<file path="src/rtl/seq_code_lock_pkg.sv">
// rtl/seq_code_lock_pkg.sv - shared types, segment constants and hex decoder for seq_code_lock
// Contents:
//   state_t      lock FSM encoding (ST_ENTRY, ST_UNLOCKED, ST_LOCKOUT)
//   SEG_0..SEG_F seven-segment patterns {a..g}, bit6 = a, active-high
//   AN_MASK      constant digit enable pattern
//   hex_to_seg   4-bit value to segment pattern
package seq_code_lock_pkg;

  typedef enum logic [1:0] {
    ST_ENTRY    = 2'd0,
    ST_UNLOCKED = 2'd1,
    ST_LOCKOUT  = 2'd2
  } state_t;

  localparam logic [6:0] SEG_0 = 7'b1111110;
  localparam logic [6:0] SEG_1 = 7'b0110000;
  localparam logic [6:0] SEG_2 = 7'b1101101;
  localparam logic [6:0] SEG_3 = 7'b1111001;
  localparam logic [6:0] SEG_4 = 7'b0110011;
  localparam logic [6:0] SEG_5 = 7'b1011011;
  localparam logic [6:0] SEG_6 = 7'b1011111;
  localparam logic [6:0] SEG_7 = 7'b1110000;
  localparam logic [6:0] SEG_8 = 7'b1111111;
  localparam logic [6:0] SEG_9 = 7'b1111011;
  localparam logic [6:0] SEG_A = 7'b1110111;
  localparam logic [6:0] SEG_B = 7'b0011111;
  localparam logic [6:0] SEG_C = 7'b1001110;
  localparam logic [6:0] SEG_D = 7'b0111101;
  localparam logic [6:0] SEG_E = 7'b1001111;
  localparam logic [6:0] SEG_F = 7'b1000111;

  localparam logic [7:0] AN_MASK = 8'b0001_0001;

  function automatic logic [6:0] hex_to_seg(input logic [3:0] v);
    logic [6:0] s;
    case (v)
      4'h0: s = SEG_0;
      4'h1: s = SEG_1;
      4'h2: s = SEG_2;
      4'h3: s = SEG_3;
      4'h4: s = SEG_4;
      4'h5: s = SEG_5;
      4'h6: s = SEG_6;
      4'h7: s = SEG_7;
      4'h8: s = SEG_8;
      4'h9: s = SEG_9;
      4'hA: s = SEG_A;
      4'hB: s = SEG_B;
      4'hC: s = SEG_C;
      4'hD: s = SEG_D;
      4'hE: s = SEG_E;
      default: s = SEG_F;
    endcase
    return s;
  endfunction

endpackage

</file>
<file path="src/rtl/seq_code_lock_btn_debounce.sv">
// rtl/seq_code_lock_btn_debounce.sv - button synchroniser, stable-count debounce and press pulse
// Ports:
//   clk     in   system clock
//   reset   in   asynchronous active-low reset
//   btn_in  in   raw asynchronous button level
//   press   out  one-cycle pulse on the debounced rising edge
module btn_debounce
  import seq_code_lock_pkg::*;
#(
  parameter int DB_CYCLES = 4
) (
  input  logic clk,
  input  logic reset,
  input  logic btn_in,
  output logic press
);

  localparam int CW = (DB_CYCLES > 1) ? $clog2(DB_CYCLES) : 1;

  logic          sync1_q, sync1_d;
  logic          sync2_q, sync2_d;
  logic          level_q, level_d;
  logic          press_q, press_d;
  logic [CW-1:0] cnt_q, cnt_d;

  // cnt_q counts how many consecutive samples have disagreed with the
  // accepted level; the level flips on the DB_CYCLES-th such sample.
  always_comb begin
    sync1_d = btn_in;
    sync2_d = sync1_q;
    level_d = level_q;
    cnt_d   = '0;
    if (sync2_q != level_q) begin
      if (cnt_q == CW'(DB_CYCLES - 1)) begin
        level_d = sync2_q;
      end else begin
        cnt_d = cnt_q + 1'b1;
      end
    end
    press_d = level_d & ~level_q;
  end

  always_ff @(posedge clk or negedge reset) begin
    if (!reset) begin
      sync1_q <= 1'b0;
      sync2_q <= 1'b0;
      level_q <= 1'b0;
      press_q <= 1'b0;
      cnt_q   <= '0;
    end else begin
      sync1_q <= sync1_d;
      sync2_q <= sync2_d;
      level_q <= level_d;
      press_q <= press_d;
      cnt_q   <= cnt_d;
    end
  end

  assign press = press_q;

endmodule

</file>
<file path="src/rtl/seq_code_lock.sv">
// rtl/seq_code_lock.sv - two-button sequence lock with fail lockout, unlock window and 7-seg status
// Optional feature macro: SEQ_CODE_LOCK_TIMEOUT_EN (abandon a partial entry after ENTRY_TIMEOUT idle cycles)
// Ports:
//   clk      in   system clock
//   reset    in   asynchronous active-low reset
//   b0_in    in   raw button entering a 0 bit
//   b1_in    in   raw button entering a 1 bit
//   unlock   out  high while UNLOCKED
//   lockout  out  high while LOCKOUT
//   a_to_g0  out  segments showing entered-bit count
//   a_to_g1  out  segments showing fail count
//   an       out  digit enables, constant
module seq_code_lock
  import seq_code_lock_pkg::*;
#(
  parameter int                  CODE_LEN       = 7,
  parameter logic [CODE_LEN-1:0] CODE           = 7'b0110110,
  parameter int                  DB_CYCLES      = 4,
  parameter int                  MAX_FAILS      = 3,
  parameter int                  UNLOCK_CYCLES  = 100,
  parameter int                  LOCKOUT_CYCLES = 200,
  parameter int                  ENTRY_TIMEOUT  = 1000
) (
  input  logic       clk,
  input  logic       reset,
  input  logic       b0_in,
  input  logic       b1_in,
  output logic       unlock,
  output logic       lockout,
  output logic [6:0] a_to_g0,
  output logic [6:0] a_to_g1,
  output logic [7:0] an
);

  localparam int CW   = $clog2(CODE_LEN + 1);
  localparam int FW   = $clog2(MAX_FAILS + 1);
  localparam int TMAX = (UNLOCK_CYCLES > LOCKOUT_CYCLES) ? UNLOCK_CYCLES : LOCKOUT_CYCLES;
  localparam int TW   = $clog2(TMAX + 1);

  state_t              state_q, state_d;
  logic [CW-1:0]       count_q, count_d;
  logic [CODE_LEN-1:0] entry_q, entry_d;
  logic [FW-1:0]       fails_q, fails_d;
  logic [TW-1:0]       timer_q, timer_d;
  logic [6:0]          seg0_q, seg0_d;
  logic [6:0]          seg1_q, seg1_d;

  logic                p0, p1;
  logic                press_valid;
  logic [CODE_LEN-1:0] shifted;
  logic [CW-1:0]       count_inc;

  btn_debounce #(.DB_CYCLES(DB_CYCLES)) u_db0 (.clk(clk), .reset(reset), .btn_in(b0_in), .press(p0));
  btn_debounce #(.DB_CYCLES(DB_CYCLES)) u_db1 (.clk(clk), .reset(reset), .btn_in(b1_in), .press(p1));

  // Simultaneous presses are ambiguous and dropped entirely.
  assign press_valid = p0 ^ p1;
  assign shifted     = {entry_q[CODE_LEN-2:0], p1};
  assign count_inc   = count_q + 1'b1;

`ifdef SEQ_CODE_LOCK_TIMEOUT_EN
  localparam int IW = $clog2(ENTRY_TIMEOUT + 1);
  logic [IW-1:0] idle_q, idle_d;
`else
  logic unused_timeout;
  assign unused_timeout = (ENTRY_TIMEOUT != 0);
`endif

  always_comb begin
    state_d = state_q;
    count_d = count_q;
    entry_d = entry_q;
    fails_d = fails_q;
    timer_d = timer_q;
`ifdef SEQ_CODE_LOCK_TIMEOUT_EN
    idle_d  = idle_q;
`endif
    case (state_q)
      ST_ENTRY: begin
        if (press_valid) begin
`ifdef SEQ_CODE_LOCK_TIMEOUT_EN
          idle_d = IW'(ENTRY_TIMEOUT);
`endif
          if (count_inc == CW'(CODE_LEN)) begin
            // Compare includes the bit arriving this cycle.
            count_d = '0;
            entry_d = '0;
            if (shifted == CODE) begin
              state_d = ST_UNLOCKED;
              fails_d = '0;
              timer_d = TW'(UNLOCK_CYCLES - 1);
            end else begin
              fails_d = fails_q + 1'b1;
              if (fails_q + 1'b1 == FW'(MAX_FAILS)) begin
                state_d = ST_LOCKOUT;
                timer_d = TW'(LOCKOUT_CYCLES - 1);
              end
            end
          end else begin
            count_d = count_inc;
            entry_d = shifted;
          end
        end
`ifdef SEQ_CODE_LOCK_TIMEOUT_EN
        else if (count_q != '0) begin
          if (idle_q <= IW'(1)) begin
            count_d = '0;
            entry_d = '0;
          end else begin
            idle_d = idle_q - 1'b1;
          end
        end
`endif
      end
      ST_UNLOCKED: begin
        // A press here only re-locks; it is not taken as a code bit.
        if (press_valid || timer_q == '0) begin
          state_d = ST_ENTRY;
        end else begin
          timer_d = timer_q - 1'b1;
        end
      end
      ST_LOCKOUT: begin
        if (timer_q == '0) begin
          state_d = ST_ENTRY;
          fails_d = '0;
        end else begin
          timer_d = timer_q - 1'b1;
        end
      end
      default: state_d = ST_ENTRY;
    endcase

    // CODE_LEN <= 15 and MAX_FAILS <= 15 keep both values within one hex digit.
    seg0_d = hex_to_seg(4'(count_q));
    seg1_d = hex_to_seg(4'(fails_q));
  end

  always_ff @(posedge clk or negedge reset) begin
    if (!reset) begin
      state_q <= ST_ENTRY;
      count_q <= '0;
      entry_q <= '0;
      fails_q <= '0;
      timer_q <= '0;
      seg0_q  <= SEG_0;
      seg1_q  <= SEG_0;
`ifdef SEQ_CODE_LOCK_TIMEOUT_EN
      idle_q  <= '0;
`endif
    end else begin
      state_q <= state_d;
      count_q <= count_d;
      entry_q <= entry_d;
      fails_q <= fails_d;
      timer_q <= timer_d;
      seg0_q  <= seg0_d;
      seg1_q  <= seg1_d;
`ifdef SEQ_CODE_LOCK_TIMEOUT_EN
      idle_q  <= idle_d;
`endif
    end
  end

  assign unlock  = (state_q == ST_UNLOCKED);
  assign lockout = (state_q == ST_LOCKOUT);
  assign a_to_g0 = seg0_q;
  assign a_to_g1 = seg1_q;
  assign an      = AN_MASK;

endmodule
</file>
<file path="config.mk">
export PLATFORM = asap7
export DESIGN_NAME = seq_code_lock
export DESIGN_NICKNAME = d
export VERILOG_FILES = /design/src/rtl/seq_code_lock_pkg.sv /design/src/rtl/seq_code_lock_btn_debounce.sv /design/src/rtl/seq_code_lock.sv
export SDC_FILE = /design/constraint.sdc
export NUM_CORES = 1
export LEC_CHECK = 0
export ABC_AREA = 1
export BUFFER_PORTS_ARGS = -buffer_cell BUFx4_ASAP7_75t_R
export CAP_MARGIN = 20
export CORE_MARGIN = 1
export CORE_UTILIZATION = 50
export CORNER = BC
export DETAILED_ROUTE_END_ITERATION = 16
export PLACE_DENSITY = 0.77
export SYNTH_ARGS = -nofsm -noshare
export SYNTH_HDL_FRONTEND = slang
export SYNTH_SLANG_ARGS = --single-unit
</file>
<file path="constraint.sdc">
# times in ps, capacitances in fF
create_clock -name clk -period 400 [get_ports clk]
set_input_delay 40 -clock clk [delete_from_list [all_inputs] [get_ports clk]]
set_output_delay 40 -clock clk [all_outputs]
set_load 5 [all_outputs]
</file>
==> summary.md <==
| Metric | Value |
|---|---|
| Run status | finished, final reports clean |
| IO buf count | 18 |
| Flop pwr share | 46.1% |
| Antenna-violating nets left | 0 |
| Share of synthesized cell area in and, or, nand and nor gates | 23.4% |
| Critical Path Source | count_q[1] |
| Die area | 106 µm² |
| Portion of total power attributed to the clock network | 17.5% |
| Post-placement worst setup slack | 192 ps |
| CP Capture Type | flip-flop |
| Post-layout minimum cycle time | 213 ps |
| Max Freq | 4690 MHz |
| Commonest cells in the synthesized netlist | 45 x DFFASRHQNx1, 36 x INVx1, 21 x NOR2x1 |
| Logic gate share of total power | 36.4% |
| Fraction of layout instances using a drive strength above 1 | 22.8% |
| Async SR Flop Fraction | 100% |
| Area of placed instances | 39.2 µm² |
| First-pass GRT wire length | 828 µm |
| Main combinational cell family by area after synthesis | simple AND/OR/NAND/NOR gates |
| CP most frequent cell | AOI21x1 |
| Worst path cell trace | NOR3x2, AOI21x1, AOI21x1, NAND2x2, NOR2x2, INVx4, OAI21x1 |
| Vias | 2022 |
| Row Count | 30 |
| Power per cell area | 12100 mW/mm² |
| Arrival time reported for the critical path endpoint | 241 ps |
| Cell at the slowest stage of the critical path | DFFASRHQNx1 |
| Root buffer cell | BUFx2 |
| Net switching share of the total power | 39.9% |
| Share of the clock period used by the worst path after layout | 53.3% |
| Number of maximum-capacitance violations | 0 |
| Area taken by flip-flops and latches | 17.1 µm² |
| Via density | 5.57 |
| Post-route design area | 40.2 µm² |
| Area share of the leading cell type in the synthesized netlist | 49.4% |
| DP Cell Count | 353 |
| I/O pin count | 28 |
| Die extent in x | 10.3 µm |
| Maximum number of pins on one net before global-route repair | 46 |
| Number of remaining DRC errors | 0 |
| Synth Instances | 237 |
| Cell internal power dissipation | 0.291 mW |
| Most area-consuming cells after synthesis | DFFASRHQNx1 49%, OAI21x1 5.4%, NOR2x1 5.3% |
| Number of warnings issued by yosys | 1 |
| Floorplan die height | 10.3 µm |
| Maximum root-to-sink buffer count | 2 |
| Worst skew pair latency | 43 ps |
| Start of the worst register-to-register path | count_q[1] |
| Static power due to leakage | 19.7 nW |
| Clock-pin slew reported for the worst setup and hold paths after clock tree synthesis | 36 ps |
| WL final | 467 µm |
| Clock skew after layout | 5.67 ps |
| Net total in the final layout | 306 |
| Residual overflow from global routing | 0 |
| CP Max Fanout | 8 |
| Setup repair after global routing missed its margin | false |
| Final total negative setup slack | 0 ps |
| Total clock sinks | 45 |
| Xor and xnor fraction of the mapped netlist area | 2.78% |
| Sequential cell area fraction in the yosys report | 49.4% |
| Relative max-transition margin | 70.6% |
| Synthesized-area fraction occupied by ao, oa, aoi and oai cells | 14.7% |
| Final Worst Setup Slack | 187 ps |
| Hold Crit Class | primary input to asynchronous set/reset pin |
| Cell with the most instances after synthesis | DFFASRHQNx1 |
| Number of synthesized register bits | 45 |
| Maximum ir drop on the vdd rail | 2.53 mV |
| Yosys top cell by area | DFFASRHQNx1 |
| CTS tree | built |
| Endpoint required time on the critical path | 428 ps |
| Layout-stage area growth over the synthesis result | 16.3% |
| HPWL after detailed placement | 364 µm |
| Worst Tran Pin Value | 94.0 ps |
| Largest stage delay on the critical path | 75 ps |
| DRT iter0 DRCs | 21 |
| Mapped cell area | 34.6 µm² |
| Number of inserted diodes | 0 |
| # H-tree levels | 2 |
| Adder-cell area share of the yosys netlist | 0% |
| Number of global-route vias before repair | 1915 |
| Wire length per cell after detailed routing | 1.29 µm |
| Count of final max-slew check failures | 0 |
| Crit path launch type | flip-flop |
| Initial Util | 51.6% |
| Gr usage total | 5.82% |
| Core area | 66.9 µm² |
| Main flop type after synthesis | DFFASRHQNx1 |
| Category of the critical setup timing path | flip-flop to flip-flop |
| Hold violation total from the final report | 0 |
| TritonCTS Buffers | 5 |
| Post CTS Setup Buffer Count | 0 |
| Unique masters post-synth | 27 |
| Non-filler instance count after layout | 363 |
| Placer congestion estimate | 0.552 |
| 1st-pass router iterations | 2 |
| Area occupied by multi-input gates | 14.1 µm² |
| Setup-violating endpoint count in the final report | 0 |
| Average cell area after synthesis | 0.146 µm² |
| Net load switching power | 0.193 mW |
| Total of fill cells in the finished design | 355 |
## through the flow
step,hold slack (ps),power [mW],utilization [%]
floorplan,14.2,0.376,-
global placement,31.4,0.402,58.5
detailed placement,31.9,0.405,58.5
CTS,8.59,0.487,60.0
global route,4.17,0.502,60.0
finish,4.75,0.485,60.0
## power by group through the flow
stage,logic [mW],clock network [mW],registers (mW)
after detailed placement,0.177,0,0.228
after global routing,0.184,0.0911,0.227
after global placement,0.175,0,0.227
after floorplan,0.161,0,0.215
final,0.176,0.0847,0.224
after CTS,0.177,0.0860,0.224
## layout by cell type (no fill, tap or decap), types with 2 or more instances in the layout
cell | synthesis | final
TIEHIx1 | 1 | 48
DFFASRHQNx1 | 45 | 45
INVx1 | 36 | 36
NOR2x1 | 21 | 21
NAND2x1 | 18 | 18
BUFx4 | 0 | 18
AO21x1 | 17 | 17
OAI21x1 | 16 | 16
AND3x1 | 11 | 11
AND2x2 | 9 | 9
NAND2x2 | 7 | 7
BUFx2 | 11 | 7
OA21x2 | 6 | 6
AOI21x1 | 6 | 6
TIELOx1 | 1 | 6
INVx2 | 5 | 5
XOR2x2 | 4 | 4
NOR2x2 | 3 | 3
NAND3x1 | 3 | 3
OR2x2 | 2 | 2
INVx4 | 2 | 2
XNOR2x2 | 2 | 2
OR4x1 | 2 | 2
NOR3x1 | 2 | 2
OAI22x1 | 2 | 2
## worst paths after layout
path / to / slack (ps) / depth (start not counted)
max: timer_q[6] / 187 / 7
min: u_db0.cnt_q[0] / 5 / 1
min reg2reg: u_db1.sync2_q / 32 / 1
min in group clk: u_db0.sync1_q / 10 / 2
max reg2reg: timer_q[6] / 187 / 7
max in group asynchronous: a_to_g1[4] / 341 / 1
## sequential cells by signal (all words and copies together) (netlist names), 2 cells and up
register	count
timer_q	8
a_to_g0	7
u_db0.cnt_q	2
entry_q	6
state_q	2
a_to_g1	5
fails_q	2
count_q	3
u_db1.cnt_q	2
## critical path, delay by kind of cell (launching register included)
kind / cells / cell delay, ps
flip-flops: 1 / 75
AND/OR/NAND/NOR: 3 / 63
AO/OA/AOI/OAI: 3 / 43
buffers and inverters: 1 / 12
## kinds of logic (layout without fill, tap and decap cells)
kind of cell,Yosys count,in the layout
xor gates and xnor gates,6,6
AOI/OAI and AO/OA,48,48
DFF,45,45
buffers and inverters,57,71
and+or+nand+nor,79,79
other,2,54
## layer usage
layer / up-vias / track usage (%) / routed length (µm)
M1: 799 / - / -
M2: 1122 / 13.4 / 183
M3: 88 / 11.4 / 236
M4: 13 / 2.13 / 38
M5: 0 / 1.48 / 8
M6: 0 / 0 / 0
M7: - / 0 / 0
## timing repair
item,in CTS,in global routing
gates resized for setup,0,0
endpoints found under the hold margin,2,0
hold buffers,2,0
## cell type report
class                   count  share of cell area (%)
tie cells                  54                    5.88
inverters                  43                    5.08
well taps                  60                    4.35
clock inverters             3                    1.23
multi-input cells         133                    35.2
flip-flops and latches     45                    42.5
repair buffers             20                    4.93
clock buffers               5                   0.907
(Power assumes the default switching activity.)
